`src/rtl/instru_loader_if.sv`:
```
// Byte stream in (valid/ready) and word write port out of the loader.
// slave: loader side; master: host/memory side.
interface instru_loader_if;
  logic [7:0]  byte_in;
  logic        byte_valid;
  logic        byte_ready;
  logic        mem_we;
  logic [31:0] mem_addr;
  logic [31:0] mem_wdata;

  modport slave (
    input  byte_in,
    input  byte_valid,
    output byte_ready,
    output mem_we,
    output mem_addr,
    output mem_wdata
  );

  modport master (
    output byte_in,
    output byte_valid,
    input  byte_ready,
    input  mem_we,
    input  mem_addr,
    input  mem_wdata
  );
endinterface

```
`src/rtl/instru_loader.sv`:
```
// Program loader: packs a big-endian byte stream into 32-bit words,
// writes them at consecutive word addresses, holds the CPU until halt.
// Ports: clk, reset (sync, active-high), start, bus (stream + mem
// write port), word_count, busy, done, overflow, cpu_hold.
module instru_loader #(
  parameter int SIZE_IM = 128
) (
  input  logic            clk,
  input  logic            reset,
  input  logic            start,
  instru_loader_if.slave  bus,
  output logic [31:0]     word_count,
  output logic            busy,
  output logic            done,
  output logic            overflow,
  output logic            cpu_hold
);

  localparam logic [31:0] HALT = 32'hFC00_0000;
  localparam logic [31:0] LAST = 32'(SIZE_IM - 1);

  typedef enum logic [2:0] {
    IDLE,
    RECV,
    WRITE,
    DONE,
    ERR
  } state_t;

  state_t      state_q;
  state_t      state_n;
  logic [1:0]  idx_q;
  logic [31:0] acc_q;
  logic        xfer;
  logic        go;

  // byte_ready is a registered copy of (state == RECV)
  assign xfer = (state_q == RECV) && bus.byte_valid;
  assign go   = start && (state_q == IDLE ||
                          state_q == DONE ||
                          state_q == ERR);

  always_ff @(posedge clk) begin
    if (reset) state_q <= IDLE;
    else       state_q <= state_n;
  end

  always_comb begin
    state_n = state_q;
    unique case (state_q)
      IDLE, DONE, ERR: begin
        if (start) state_n = RECV;
      end
      RECV: begin
        if (xfer && idx_q == 2'd3) state_n = WRITE;
      end
      WRITE: begin
        if (acc_q == HALT)           state_n = DONE;
        else if (word_count == LAST) state_n = ERR;
        else                         state_n = RECV;
      end
      default: state_n = IDLE;
    endcase
  end

  // assembly register and byte index
  always_ff @(posedge clk) begin
    if (reset) begin
      idx_q <= 2'd0;
      acc_q <= 32'd0;
    end else if (go || state_q == WRITE) begin
      idx_q <= 2'd0;
    end else if (xfer) begin
      idx_q <= idx_q + 2'd1;
      acc_q <= {acc_q[23:0], bus.byte_in};
    end
  end

  // registered outputs, derived from the next state
  always_ff @(posedge clk) begin
    if (reset) begin
      bus.byte_ready <= 1'b0;
      bus.mem_we     <= 1'b0;
      bus.mem_addr   <= 32'd0;
      bus.mem_wdata  <= 32'd0;
      word_count     <= 32'd0;
      busy           <= 1'b0;
      done           <= 1'b0;
      overflow       <= 1'b0;
      cpu_hold       <= 1'b1;
    end else begin
      bus.byte_ready <= (state_n == RECV);
      bus.mem_we     <= (state_n == WRITE);
      busy           <= (state_n == RECV) ||
                        (state_n == WRITE);
      done           <= (state_n == DONE);
      overflow       <= (state_n == ERR);
      cpu_hold       <= (state_n != DONE);
      // address and word latched in the 4th accept cycle
      if (state_n == WRITE) begin
        bus.mem_addr  <= word_count << 2;
        bus.mem_wdata <= {acc_q[23:0], bus.byte_in};
      end
      if (go)                    word_count <= 32'd0;
      else if (state_q == WRITE) word_count <= word_count + 32'd1;
    end
  end

endmodule

```
`src/flat_wrapper.sv`:
```
// flat-port wrapper written by rule: the top's interface ports become plain ports
module instru_loader_flat 
#(
  parameter int SIZE_IM = 128
)
  (clk, reset, start, word_count, busy, done, overflow, cpu_hold, bus_byte_in, bus_byte_valid, bus_byte_ready, bus_mem_we, bus_mem_addr, bus_mem_wdata);
  instru_loader_if bus_i ();
  input  logic clk;
  input  logic reset;
  input  logic start;
  output logic [31:0] word_count;
  output logic busy;
  output logic done;
  output logic overflow;
  output logic cpu_hold;
  input wire logic [$bits(bus_i.byte_in)-1:0] bus_byte_in;
  input wire logic [$bits(bus_i.byte_valid)-1:0] bus_byte_valid;
  output wire logic [$bits(bus_i.byte_ready)-1:0] bus_byte_ready;
  output wire logic [$bits(bus_i.mem_we)-1:0] bus_mem_we;
  output wire logic [$bits(bus_i.mem_addr)-1:0] bus_mem_addr;
  output wire logic [$bits(bus_i.mem_wdata)-1:0] bus_mem_wdata;
  assign bus_i.byte_in = bus_byte_in;
  assign bus_i.byte_valid = bus_byte_valid;
  assign bus_byte_ready = bus_i.byte_ready;
  assign bus_mem_we = bus_i.mem_we;
  assign bus_mem_addr = bus_i.mem_addr;
  assign bus_mem_wdata = bus_i.mem_wdata;
  instru_loader #(.SIZE_IM(SIZE_IM)) u_core (.clk(clk), .reset(reset), .start(start), .bus(bus_i), .word_count(word_count), .busy(busy), .done(done), .overflow(overflow), .cpu_hold(cpu_hold));
endmodule
```
`config.mk`:
```
export PLATFORM = ihp-sg13g2
export DESIGN_NAME = instru_loader_flat
export DESIGN_NICKNAME = d
export VERILOG_FILES = /design/src/rtl/instru_loader_if.sv /design/src/rtl/instru_loader.sv /design/src/flat_wrapper.sv
export SDC_FILE = /design/constraint.sdc
export NUM_CORES = 1
export LEC_CHECK = 0
export BUFFER_PORTS_ARGS = -buffer_cell sg13g2_buf_2
export CAP_MARGIN = 30
export CORE_ASPECT_RATIO = 1.1
export CORE_MARGIN = 24
export CORE_UTILIZATION = 56
export CTS_CLUSTER_SIZE = 4
export DETAILED_ROUTE_END_ITERATION = 10
export HOLD_SLACK_MARGIN = 0.12
export PLACE_DENSITY = 0.82
export REMOVE_ABC_BUFFERS = 1
export SYNTH_ARGS = -nofsm -noshare
export SYNTH_HDL_FRONTEND = slang
export SYNTH_SLANG_ARGS = --single-unit
```
`constraint.sdc`:
```
create_clock -name clk -period 2 [get_ports clk]
set_input_delay 0.5 -clock clk [delete_from_list [all_inputs] [get_ports clk]]
set_output_delay 0.5 -clock clk [all_outputs]
set_load 0.02 [all_outputs]
```
==> summary.md, run 1 <==
| Metric | Value |
|---|---|
| Top-level port count | `114` |
| Gates resized, CTS repair | `0` |
| Clock tree from TritonCTS | `done` |
| Wire length reported by the detailed router | `23.2 mm` |
| CP Max Fanout | `7` |
| Vias in the first global route | `5349` |
| Starting utilization of the core area | `57.9%` |
| Unique masters post-synth | `31` |
| Antenna-violating nets left | `0` |
| Post CTS Setup Buffer Count | `0` |
| Wire length of the first global-routing pass | `between 30 and 40 mm` |
| Clock latency on the worst-skew pair | `around 0.37 ns` |
| Final clock skew | `0.00804 ns` |
| Detailed router's first-iteration violation count | `271` |
| Slowest stage delay, CP | `around 0.40 ns` |
| Area grow syn2layout | `32.3%` |
| Core area | `0.0193 mm2` |
| Fraction of Metal4 tracks used by global routing | `0.136%` |
| Number of well-tap cells placed | `0` |
| Detailed-router iteration count before antenna repair | `4` |
| Unrepaired setup endpoints after global routing | `false` |
| Worst EP arrival | `2.04 ns` |
| Clock period minus final worst setup slack | `1.80 ns` |
| Count of final max-slew check failures | `0` |
| Remaining max-slew budget at the tightest pin | `around 83%` |
| Number of clock sinks | `136` |
| Routed length per placed instance | `24.1 um` |
| Net count reported at finish | `968` |
| Number of fill cells in the layout | `about 800` |
| Crit. End Element | `register` |
| Cell Count Post-Placement | `~910` |
| Period Utilization, post-route | `89.9%` |
| Critical Path Slowest Stage Cell | `sg13g2_nor4_2` |
| Endpoint required time on the critical path | `2.24 ns` |
| Hold slack final | `between 0.2 and 0.3 ns` |
| Share of post-route cells with drive strength above 1 | `18.7%` |
| Vertical extent of the die | `196 um` |
| Global-route track usage on Metal3 | `12.3%` |
| Pins over their fanout limit | `1` |
| Number of flip-flops and latches in the synthesized netlist | `136` |
| Site row count | `38` |
| Element type at the critical path start | `register` |
| Root cell of the clock tree | `sg13g2_buf_8` |
| Part of the Yosys area used for sequential elements | `59.6%` |
| Leakage power | `385 nW` |
| PwrDens | `486 mW/mm2` |
| Final setup violating endpoints | `0` |
| Worst Hold Class | `reg -> reg` |
| Die W | `183 um` |
| Number of design rule violations left after detail routing | `0` |
| Clock slew at the register clock pins of the worst setup and hold paths | `0.03 ns` |
| Maximum number of pins on one net before global-route repair | `17` |
| Die footprint | `0.0358 mm2` |
| Fin Setup TNS | `0 ns` |
| Total CTS buffers | `49` |
| Max-cap violations | `0` |
| Layout Cells excl Fill | `between 900 and 1000` |
| Count of hold-fix buffers inserted at cts | `0` |
| Worst vdd ir | `9.68 mV` |
| Via density per instance | `5.42` |
| Last weighted congestion value of the routability-driven placer | `around 0.54` |
| Metal2 Usage GRT | `24.3%` |
| Synthesized area per cell | `17.2 um2` |
| Total Routing Usage GR | `approximately 9%` |
| Final hold viol count | `0` |
| I/O Buffers | `111` |
| Number of instances in the synthesized netlist | `approximately 650` |
| Number of antenna cells inserted | `0` |
| Status | `complete, but fails checks` |
| Top cell by count, worst path | `sg13g2_nand4_1` |
| Ordered list of cells on the worst path | `and4_2 > nand4_1 > nor4_2 > nand4_1 > or3_1 > a21oi_1` |
| Critical path class | `reg -> reg` |
| Dpl hpwl | `17.5 mm` |
| Antenna violations before repair | `0` |
| DR vias | `5213` |
| Synthesis warning total | `1` |
| Actual transition at the worst max-transition pin | `between 0.4 and 0.5 ns` |
| Max frequency | `around 0.56 GHz` |
| Clk buf depth | `3` |
| Violations in the final reports | `fanout limit` |
| GRT overflow | `0` |
| Routing layer with the top usage in global route | `Metal2` |
| Number of levels the H-tree was split into | `5` |
| Mapped Area | `0.0112 mm2` |
-- path summary, 6_finish.rpt --
path | start | end | slack [ns] | cells past startpoint
min reg2reg | u_core.bus.mem_addr[30]$_SDFFE_PP0P_ | u_core.bus.mem_addr[30]$_SDFFE_PP0P_ | 0.29 | 2
max reg2reg | u_core.word_count[6]$_SDFFE_PP0P_ | u_core.word_count[29]$_SDFFE_PP0P_ | 0.20 | 6
min | u_core.bus.mem_addr[30]$_SDFFE_PP0P_ | u_core.bus.mem_addr[30]$_SDFFE_PP0P_ | 0.29 | 2
max | u_core.word_count[6]$_SDFFE_PP0P_ | u_core.word_count[29]$_SDFFE_PP0P_ | 0.20 | 6
-- synthesized netlist by cell type --
| library cell | count | area (um2) |
|---|---|---|
| sg13g2_a21o_1 | 3 | 38.1 |
| sg13g2_a21oi_1 | 98 | 889 |
| sg13g2_a22oi_1 | 2 | 21.7 |
| sg13g2_and2_1 | 11 | 99.8 |
| sg13g2_and3_1 | 5 | 63.5 |
| sg13g2_and4_1 | 5 | 72.6 |
| sg13g2_and4_2 | 1 | 16.3 |
| sg13g2_buf_1 | 40 | 290 |
| sg13g2_buf_2 | 4 | 36.3 |
| sg13g2_buf_4 | 3 | 43.5 |
| sg13g2_buf_8 | 2 | 47.2 |
| sg13g2_dfrbpq_1 | 136 | 6660 |
| sg13g2_inv_1 | 10 | 54.4 |
| sg13g2_mux2_1 | 2 | 36.3 |
| sg13g2_nand2_1 | 201 | 1460 |
| sg13g2_nand3_1 | 12 | 109 |
| sg13g2_nand4_1 | 15 | 163 |
| sg13g2_nor2_1 | 38 | 276 |
| sg13g2_nor2b_2 | 1 | 12.7 |
| sg13g2_nor3_1 | 6 | 54.4 |
| sg13g2_nor3_2 | 2 | 32.7 |
| sg13g2_nor4_1 | 12 | 131 |
| sg13g2_nor4_2 | 2 | 43.5 |
| sg13g2_o21ai_1 | 5 | 45.4 |
| sg13g2_or2_1 | 1 | 9.07 |
| sg13g2_or2_2 | 1 | 10.9 |
| sg13g2_or3_1 | 2 | 25.4 |
| sg13g2_tiehi | 1 | 7.26 |
| sg13g2_tielo | 1 | 7.26 |
| sg13g2_xnor2_1 | 8 | 116 |
| sg13g2_xor2_1 | 21 | 305 |
-- metal layers --
layer   routed length, um  part of all wire [%]  vias up
Metal4                595                   2.6        3
Metal5                 12                 0.052        -
Metal2              13400                    58     2351
Metal1                  -                     -     2745
Metal3               9180                    40      114
-- final cells by class --
| cell class | count | area, um2 | share of cell area, % |
|---|---|---|---|
| clock inverters | 8 | 43.5 | 0.294 |
| tie cells | 138 | 1000 | 6.77 |
| flip-flops and latches | 136 | 6660 | 45.1 |
| multi-input cells | 454 | 4030 | 27.3 |
| clock buffers | 49 | 1500 | 10.2 |
| inverters | 10 | 54.4 | 0.368 |
| repair buffers | 167 | 1490 | 10.1 |
-- kinds of logic after synthesis --
logic type,Yosys count,share of synthesized area [%]
AO/OA/AOI/OAI,108,8.89
XOR/XNOR,29,3.77
buffers and inverters,59,4.22
flip-flops,136,59.6
multiplexers,2,0.325
other,2,0.130
AND/OR/NAND/NOR,315,23.1
-- through the flow --
| step | cell area, um2 | util (%) | total power [mW] | setup slack (ns) |
|---|---|---|---|---|
| 6_report | 14800 | 76.6 | 7.19 | 0.203 |
| 5_1_grt | 14800 | 76.6 | 7.36 | 0.0292 |
| 4_1_cts | 14800 | 76.6 | 7.21 | 0.225 |
| 3_5_place_dp | 13200 | 68.6 | 3.85 | 0.202 |
| 3_3_place_gp | 13200 | 68.6 | 3.85 | 0.258 |
| 2_1_floorplan | 11700 | - | 3.80 | -1.21 |
-- sequential cells by signal (all words and copies together) (netlist names) --
signal and count:
u_core.done 1, u_core.bus.byte_ready 1, u_core.idx_q 2, u_core.bus.mem_wdata 32
u_core.busy 1, u_core.state_q 3, u_core.word_count 32, u_core.bus.mem_we 1
u_core.cpu_hold 1, u_core.acc_q 32, u_core.bus.mem_addr 30
-- placed cells by master, fill, tap and decap left out, drive strengths merged, types with 6 or more instances in the layout --
cell type	instances
xor2	21
buf	216
xnor2	8
tiehi	136
dfrbpq	136
nor2	38
and4	6
inv	18
nor3	8
nor4	14
nand2	201
nand3	12
a21oi	98
nand4	15
and2	11
-- where the power goes --
part / internal [mW] / switching, mW / total (mW)
clock: 2.38 / 0.978 / 3.36
combinational: 0.0292 / 0.0955 / 0.125
sequential: 3.70 / 0.00804 / 3.71
total: 6.11 / 1.08 / 7.19
-- worst max-delay path: cells and delay by family, from the launching register on --
family	cells	cell delay, ns
AO/OA/AOI/OAI	1	0.07
flip-flops	1	0.24
AND/OR/NAND/NOR	5	1.36
(Power assumes the default switching activity.)
==> run 2: changes to the inputs <==
Settings changed: REMOVE_ABC_BUFFERS 1 to default.
==> run 2 against run 1 <==
  * The flow still finishes with violations (fanout limit)
  * Count of clock-buffer cells in the layout unchanged
  * Register-to-register slack about the same
  * Design area decreased by 0.39%
  * Utilization decreased by 0.30 points
  * Maximum frequency increased by 0.10%
  * Via count increased by 2.5%
  * Non-clock buffer count unchanged
  * Combinational power about the same
  * Wire length increased by 1.3%
  * Critical path type unchanged
  * Largest cell class unchanged
  * Largest power group unchanged
==> summary.md, run 2 (synthesis gave the netlist of run 1 again) <==
| Metric | Value |
|---|---|
| Die W | `183 um (unchanged)` |
| Number of design rule violations left after detail routing | `0 (unchanged)` |
| Worst Hold Class | `reg -> reg` |
| Period Utilization, post-route | `89.8% (-0.093 points)` |
| Die footprint | `0.0358 mm2 (unchanged)` |
| Count of final max-slew check failures | `0 (unchanged)` |
| Endpoint required time on the critical path | `2.24 ns (about the same)` |
| Element type at the critical path start | `register` |
| DR vias | `5342 (+2.5%)` |
| Root cell of the clock tree | `sg13g2_buf_8` |
| Number of levels the H-tree was split into | `5 (unchanged)` |
| Leading cell type in the layout, fill and taps excluded | `sg13g2_nand2_1` |
| Slowest stage delay, CP | `0.34 ns (-0.06 ns)` |
| Antenna violations before repair | `0 (unchanged)` |
| Core area | `0.0193 mm2 (unchanged)` |
| Actual transition at the worst max-transition pin | `0.387 ns (-0.0436 ns)` |
| Routed length per placed instance | `24.4 um (+1.3%)` |
| Status | `complete, but fails checks` |
| PwrDens | `487 mW/mm2 (+0.19%)` |
| Worst EP arrival | `2.03 ns (about the same)` |
| Leakage power | `382 nW (-0.88%)` |
| Cell Count Post-Placement | `905 (unchanged)` |
| Number of antenna cells inserted | `0 (unchanged)` |
| Worst vdd ir | `7.94 mV (-18%)` |
| Clock latency on the worst-skew pair | `0.37 ns (about the same)` |
| Max frequency | `0.557 GHz (+0.10%)` |
| Site row count | `38 (unchanged)` |
| Worst path bufs/invs | `1 (+1)` |
| Number of well-tap cells placed | `0 (unchanged)` |
| Top-level port count | `114 (unchanged)` |
| Last weighted congestion value of the routability-driven placer | `0.550 (+2.2%)` |
| Antenna-violating nets left | `0 (unchanged)` |
| Layout Cells excl Fill | `962 (unchanged)` |
| Largest registers ranked by flip-flop count | `u_core.acc_q: 32 flops, u_core.bus.mem_wdata: 32 flops, u_core.word_count: 32 flops` |
| GRT overflow | `0 (unchanged)` |
| Clock tree from TritonCTS | `done` |
| Detailed-router iteration count before antenna repair | `4 (unchanged)` |
| Final clock skew | `0.0165 ns (+0.00850 ns)` |
| Max-cap violations | `0 (unchanged)` |
| Total Routing Usage GR | `9.01% (+0.15 points)` |
| Clock slew at the register clock pins of the worst setup and hold paths | `0.02 ns (about the same)` |
| Total CTS buffers | `49 (unchanged)` |
| Net count reported at finish | `968 (unchanged)` |
| CP Max Fanout | `6 (-1)` |
| I/O Buffers | `111 (unchanged)` |
| Violations in the final reports | `fanout limit` |
| Wire length of the first global-routing pass | `37.3 mm (+2.0%)` |
| Fin Setup TNS | `0 ns (unchanged)` |
| Crit. End Element | `register` |
| Unrepaired setup endpoints after global routing | `false` |
| Top cell by count, worst path | `sg13g2_nand4_1` |
| Detailed router's first-iteration violation count | `283 (+4.4%)` |
| Count of hold-fix buffers inserted at cts | `0 (unchanged)` |
| Gates resized, CTS repair | `0 (unchanged)` |
| Vias in the first global route | `5438 (+1.7%)` |
| Number of clock sinks | `136 (unchanged)` |
| Dpl hpwl | `17.8 mm (+2.0%)` |
| Top library cells by usage in the layout, fill and taps aside | `sg13g2_nand2_1, sg13g2_dfrbpq_1, sg13g2_tiehi` |
| Clock period minus final worst setup slack | `1.80 ns (-0.00186 ns)` |
| Post CTS Setup Buffer Count | `0 (unchanged)` |
| Wire length reported by the detailed router | `23.5 mm (+1.3%)` |
| Critical path class | `reg -> reg` |
| Share of post-route cells with drive strength above 1 | `17.7% (-1.0 points)` |
| Number of fill cells in the layout | `813 (+1.4%)` |
| Area grow syn2layout | `31.8%` |
| Top delay family on crit path | `simple AND/OR/NAND/NOR gates` |
| Maximum number of pins on one net before global-route repair | `17 (unchanged)` |
| Vertical extent of the die | `196 um (unchanged)` |
| Final hold viol count | `0 (unchanged)` |
| Starting utilization of the core area | `57.9% (unchanged)` |
| Ordered list of cells on the worst path | `and4_2 > nand4_1 > nor4_2 > buf_1 > nand4_1 > xor2_1 > nor2_1` |
| Pins over their fanout limit | `1 (unchanged)` |
| Critical Path Slowest Stage Cell | `sg13g2_nand4_1` |
| Remaining max-slew budget at the tightest pin | `84.6% (+1.7 points)` |
| Final setup violating endpoints | `0 (unchanged)` |
| Clk buf depth | `3 (unchanged)` |
| Via density per instance | `5.55 (+2.5%)` |
[run 2: layout make-up]
type / instances / area (um2) / area share [%]
Clock inverter: 8 / 43.5 / 0.296
Inverter: 10 / 54.4 / 0.370
Multi-Input combinational cell: 454 / 4030 / 27.4
Sequential cell: 136 / 6660 / 45.2
Tie cell: 138 / 1000 / 6.80
Clock buffer: 49 / 1500 / 10.2
Timing Repair Buffer: 167 / 1430 / 9.73
[run 2: tightest hold or removal path, stage by stage, from the launching register on]
cell,delay [ns]
sg13g2_dfrbpq_1,0.17
sg13g2_nand2_1,0.03
sg13g2_a21oi_1,0.05
[run 2: metal layers]
layer | up-vias | GRT usage (%) | wire [um]
Metal1 | 2747 | - | -
Metal2 | 2423 | 25.4 | 13600
Metal3 | 170 | 11.9 | 8800
Metal4 | 2 | 0.285 | 1060
Metal5 | - | 0 | 1
[run 2: final timing paths]
check,slack [ns],cells after the start,from,to
worst max-delay path,0.20,7,u_core.word_count[4]$_SDFFE_PP0P_,u_core.word_count[22]$_SDFFE_PP0P_
worst min register to register,0.29,2,u_core.bus.mem_wdata[7]$_SDFFE_PP0P_,u_core.bus.mem_wdata[7]$_SDFFE_PP0P_
worst max register to register,0.20,7,u_core.word_count[4]$_SDFFE_PP0P_,u_core.word_count[22]$_SDFFE_PP0P_
worst min-delay path,0.29,2,u_core.bus.mem_wdata[7]$_SDFFE_PP0P_,u_core.bus.mem_wdata[7]$_SDFFE_PP0P_
[run 2: stage by stage]
stage | hold WS, ns | setup slack [ns] | total power [mW] | utilization, % | instance area (um2)
floorplan | 0.275 | 0.522 | 3.82 | - | 12200
global placement | 0.285 | 0.316 | 3.85 | 68.3 | 13200
detailed placement | 0.290 | 0.232 | 3.85 | 68.3 | 13200
CTS | 0.295 | 0.218 | 7.19 | 76.3 | 14700
global route | 0.281 | 0.0586 | 7.36 | 76.3 | 14700
finish | 0.294 | 0.205 | 7.17 | 76.3 | 14700
[run 2: power breakdown]
| part | switching [mW] | internal, mW |
|---|---|---|
| registers | 0.00829 | 3.70 |
| logic | 0.0958 | 0.0287 |
| clock network | 0.964 | 2.38 |
| total | 1.07 | 6.11 |
==> run 3: changes to the inputs <==
Settings changed: ABC_AREA from default to 1, CORE_UTILIZATION 56 to 55, PLACE_DENSITY 0.82 to 0.81.
==> run 3 against run 2 <==
  * Highest routed layer unchanged
  * Total power rose by 1.4%
  * The run still ends with fanout limit unresolved
  * Count of clock-buffer cells in the layout did not move
  * Maximum frequency fell by 0.46%
==> summary.md, run 3 <==
| Metric | Value |
|---|---|
| GRT overflow | `0 (unchanged)` |
| Worst setup path startpoint | `u_core.state_q[1]$_SDFF_PP0_` |
| Remaining max-slew budget at the tightest pin | `88.6% (+4.0 points)` |
| Unique masters post-synth | `26 (-16%)` |
| Maximum number of pins on one net before global-route repair | `17 (unchanged)` |
| Clock slew at the register clock pins of the worst setup and hold paths | `0.03 ns (about the same)` |
| Total Routing Usage GR | `8.74% (-0.27 points)` |
| Top library cells by usage in the layout, fill and taps aside | `sg13g2_dfrbpq_1, sg13g2_tiehi, sg13g2_buf_2` |
| Worst vdd ir | `7.13 mV (-10%)` |
| Critical Path Slowest Stage Cell | `sg13g2_dfrbpq_1` |
| Cell Count Post-Placement | `888 (-1.9%)` |
| Most repeated cell in the gate-level netlist after synthesis | `sg13g2_dfrbpq_1` |
| Site row count | `38 (unchanged)` |
| Reg-to-Reg End | `u_core.word_count[26]$_SDFFE_PP0P_` |
| Starting utilization of the core area | `56.1% (-1.8 points)` |
| Max-cap violations | `0 (unchanged)` |
| Synthesized area per cell | `17.1 um2 (-0.50%)` |
| Antenna-violating nets left | `0 (unchanged)` |
| Setup slack on the worst flop-to-flop path | `0.20 ns (about the same)` |
| Top cell type by total area after synthesis | `sg13g2_dfrbpq_1` |
| Leading post-synthesis cells by cell area | `sg13g2_dfrbpq_1, sg13g2_a21oi_1, sg13g2_o21ai_1` |
| Number of gates on the worst path with buffers counted | `10 (+3)` |
| CP Max Fanout | `7 (+1)` |
| Final clock skew | `0.00759 ns (-0.00895 ns)` |
| Pins over their fanout limit | `1 (unchanged)` |
| Top-level port count | `114 (unchanged)` |
| Dominant register cell in the synthesized netlist | `sg13g2_dfrbpq_1` |
| Synthesis warning total | `1 (unchanged)` |
| Worst Hold Class | `reg -> reg` |
| Root cell of the clock tree | `sg13g2_buf_8` |
| Period Utilization, post-route | `90.2% (+0.41 points)` |
| Largest registers ranked by flip-flop count | `u_core.acc_q: 32 flops, u_core.bus.mem_wdata: 32 flops, u_core.word_count: 32 flops` |
| Unrepaired setup endpoints after global routing | `false` |
| Via density per instance | `5.47 (-1.5%)` |
| Critical path class | `reg -> reg` |
| Count of final max-slew check failures | `0 (unchanged)` |
| Dpl hpwl | `17.5 mm (-2.1%)` |
| Antenna violations before repair | `0 (unchanged)` |
| DR vias | `5176 (-3.1%)` |
| Number of clock sinks | `136 (unchanged)` |
| Util after Layout | `75.2% (-1.1 points)` |
| Area grow syn2layout | `34.0%` |
| Net count reported at finish | `952 (-1.7%)` |
| Crit path setup slack, layout | `0.196 ns (-0.00825 ns)` |
| Crit. End Element | `register` |
| Number of design rule violations left after detail routing | `0 (unchanged)` |
| Fin Setup TNS | `0 ns (unchanged)` |
| Detailed router's first-iteration violation count | `328 (+16%)` |
| Core area | `0.0191 mm2 (-1.1%)` |
| Reg2reg path depth | `10 (+3)` |
| Routed length per placed instance | `23.8 um (-2.7%)` |
| Die W | `181 um (-0.90%)` |
| Final non-filler cell area | `0.0144 mm2 (-2.5%)` |
| Worst path bufs/invs | `2 (+1)` |
| Placement-stage worst setup slack | `0.155 ns (-0.0765 ns)` |
| Capturing element of the worst setup path | `u_core.word_count[26]$_SDFFE_PP0P_` |
| Element type at the critical path start | `register` |
| Vertical extent of the die | `194 um (-0.92%)` |
| Leakage power | `400 nW (+4.8%)` |
| Number of instances in the synthesized netlist | `627 (-3.7%)` |
| Detailed-router iteration count before antenna repair | `5 (+1)` |
| Layout Cells excl Fill | `946 (-1.7%)` |
| Number of well-tap cells placed | `0 (unchanged)` |
| Dpl cell area | `0.0128 mm2 (-2.9%)` |
| Status | `complete, but fails checks` |
| Final Total Pwr | `7.28 mW (+1.4%)` |
| Worst EP arrival | `2.03 ns (about the same)` |
| Number of levels the H-tree was split into | `5 (unchanged)` |
| Hold path depth | `2 (unchanged)` |
| Hold slack final | `0.287 ns (-0.00722 ns)` |
| Final hold viol count | `0 (unchanged)` |
| Slowest stage delay, CP | `0.26 ns (-0.08 ns)` |
| I/O Buffers | `111 (unchanged)` |
| Max frequency | `0.554 GHz (-0.46%)` |
| Total CTS buffers | `49 (unchanged)` |
| Most common library cells after synthesis | `sg13g2_dfrbpq_1, sg13g2_a21oi_1, sg13g2_o21ai_1, sg13g2_inv_1, sg13g2_nor2_1` |
| Wire length reported by the detailed router | `22.5 mm (-4.3%)` |
| Final setup violating endpoints | `0 (unchanged)` |
| Ordered list of cells on the worst path | `inv_4 > nor3_2 > inv_4 > nor3_2 > nand3_1 > nor2_2 > nand3_1 > nor2_2 > nand3_1 > a21oi_1` |
| Top cell by count, worst path | `sg13g2_nand3_1` |
| Fraction of synthesized cell area taken by the top area cell type | `62.2% (+2.6 points)` |
| Clock latency on the worst-skew pair | `0.36 ns (about the same)` |
| Violations in the final reports | `fanout limit` |
| Vias in the first global route | `5184 (-4.7%)` |
| PwrDens | `507 mW/mm2 (+4.0%)` |
| Endpoint required time on the critical path | `2.23 ns (about the same)` |
| Last weighted congestion value of the routability-driven placer | `0.534 (-2.9%)` |
| Mapped Area | `0.0107 mm2 (-4.2%)` |
| Wire length of the first global-routing pass | `35.2 mm (-5.7%)` |
| Top delay family on crit path | `simple AND/OR/NAND/NOR gates` |
| Number of antenna cells inserted | `0 (unchanged)` |
| Clock tree from TritonCTS | `done` |
| Gates resized, CTS repair | `0 (unchanged)` |
| Number of flip-flops and latches in the synthesized netlist | `136 (unchanged)` |
| Startpoint of the worst-slack reg-to-reg timing path | `u_core.state_q[1]$_SDFF_PP0_` |
| Actual transition at the worst max-transition pin | `0.287 ns (-0.100 ns)` |
| Part of the Yosys area used for sequential elements | `62.2% (+2.6 points)` |
| Die footprint | `0.0352 mm2 (-1.8%)` |
| Clk buf depth | `3 (unchanged)` |
| Clock period minus final worst setup slack | `1.80 ns (+0.00825 ns)` |
| Share of post-route cells with drive strength above 1 | `18.8% (+1.1 points)` |
[run 3: cell types whose count changed after synthesis, sizes merged, moves of 7 or more]
cell	delta
a21oi	+7
and2	-8
xor2	-21
nor3	+26
o21ai	+92
xnor2	-8
buf	-12
inv	+79
nor2b	+7
nand2	-165
[run 3: cell type report]
class                      instances  area, um2
clock buffer                      49       1500
sequential                       136       6660
fill                             800       4740
inverter                          89        497
clock inverter                     8       43.5
timing repair buffer             163       1390
multi-input combinational        363       3260
tie                              138       1000
[run 3: where the power goes]
group          switching, mW  internal, mW  total [mW]
Sequential            0.0135          3.74        3.75
Clock                  0.969          2.38        3.35
Combinational          0.131        0.0434       0.175
[run 3: layer usage]
metal | up-vias | global-route usage (%) | wire length (um) | share of wire, %
Metal1 | 2712 | - | - | -
Metal2 | 2286 | 24.0 | 12600 | 56
Metal3 | 176 | 12.1 | 8810 | 39
Metal4 | 2 | 0.562 | 1030 | 4.6
Metal5 | - | 0 | 8 | 0.036
[run 3: repair_timing]
action | in CTS | in global routing
hold buffers | 0 | 0
endpoints found under the setup margin | 0 | 1
setup buffers | 0 | 1
[run 3: cell families after synthesis]
kind of cell	Yosys count	synth area share, %
AO/OA/AOI/OAI	202	17.1
AND/OR/NAND/NOR	161	13.3
buffers and inverters	126	7.25
other	2	0.136
flip-flops	136	62.2
[run 3: worst reg2reg max path, stage delays in order, from the launching register on]
cell and delay (ns):
sg13g2_dfrbpq_1 0.26, sg13g2_inv_4 0.05, sg13g2_nor3_2 0.24, sg13g2_inv_4 0.09, sg13g2_nor3_2 0.11, sg13g2_nand3_1 0.26
sg13g2_nor2_2 0.13, sg13g2_nand3_1 0.20, sg13g2_nor2_2 0.15, sg13g2_nand3_1 0.10, sg13g2_a21oi_1 0.09
[run 3: how the worst min path moves through the flow]
| stage | startpoint | to | slack, ns |
|---|---|---|---|
| after CTS | u_core.acc_q[27]$_SDFFE_PP0P_ | u_core.acc_q[27]$_SDFFE_PP0P_ | 0.29 |
| after global routing | u_core.bus.mem_addr[3]$_SDFFE_PP0P_ | u_core.bus.mem_addr[3]$_SDFFE_PP0P_ | 0.30 |
| final | u_core.bus.mem_addr[3]$_SDFFE_PP0P_ | u_core.bus.mem_addr[3]$_SDFFE_PP0P_ | 0.29 |
| after floorplan | u_core.acc_q[26]$_SDFFE_PP0P_ | u_core.acc_q[26]$_SDFFE_PP0P_ | 0.27 |
| after global placement | u_core.bus.mem_addr[7]$_SDFFE_PP0P_ | u_core.bus.mem_addr[7]$_SDFFE_PP0P_ | 0.28 |
| after detailed placement | u_core.bus.mem_addr[7]$_SDFFE_PP0P_ | u_core.bus.mem_addr[7]$_SDFFE_PP0P_ | 0.28 |
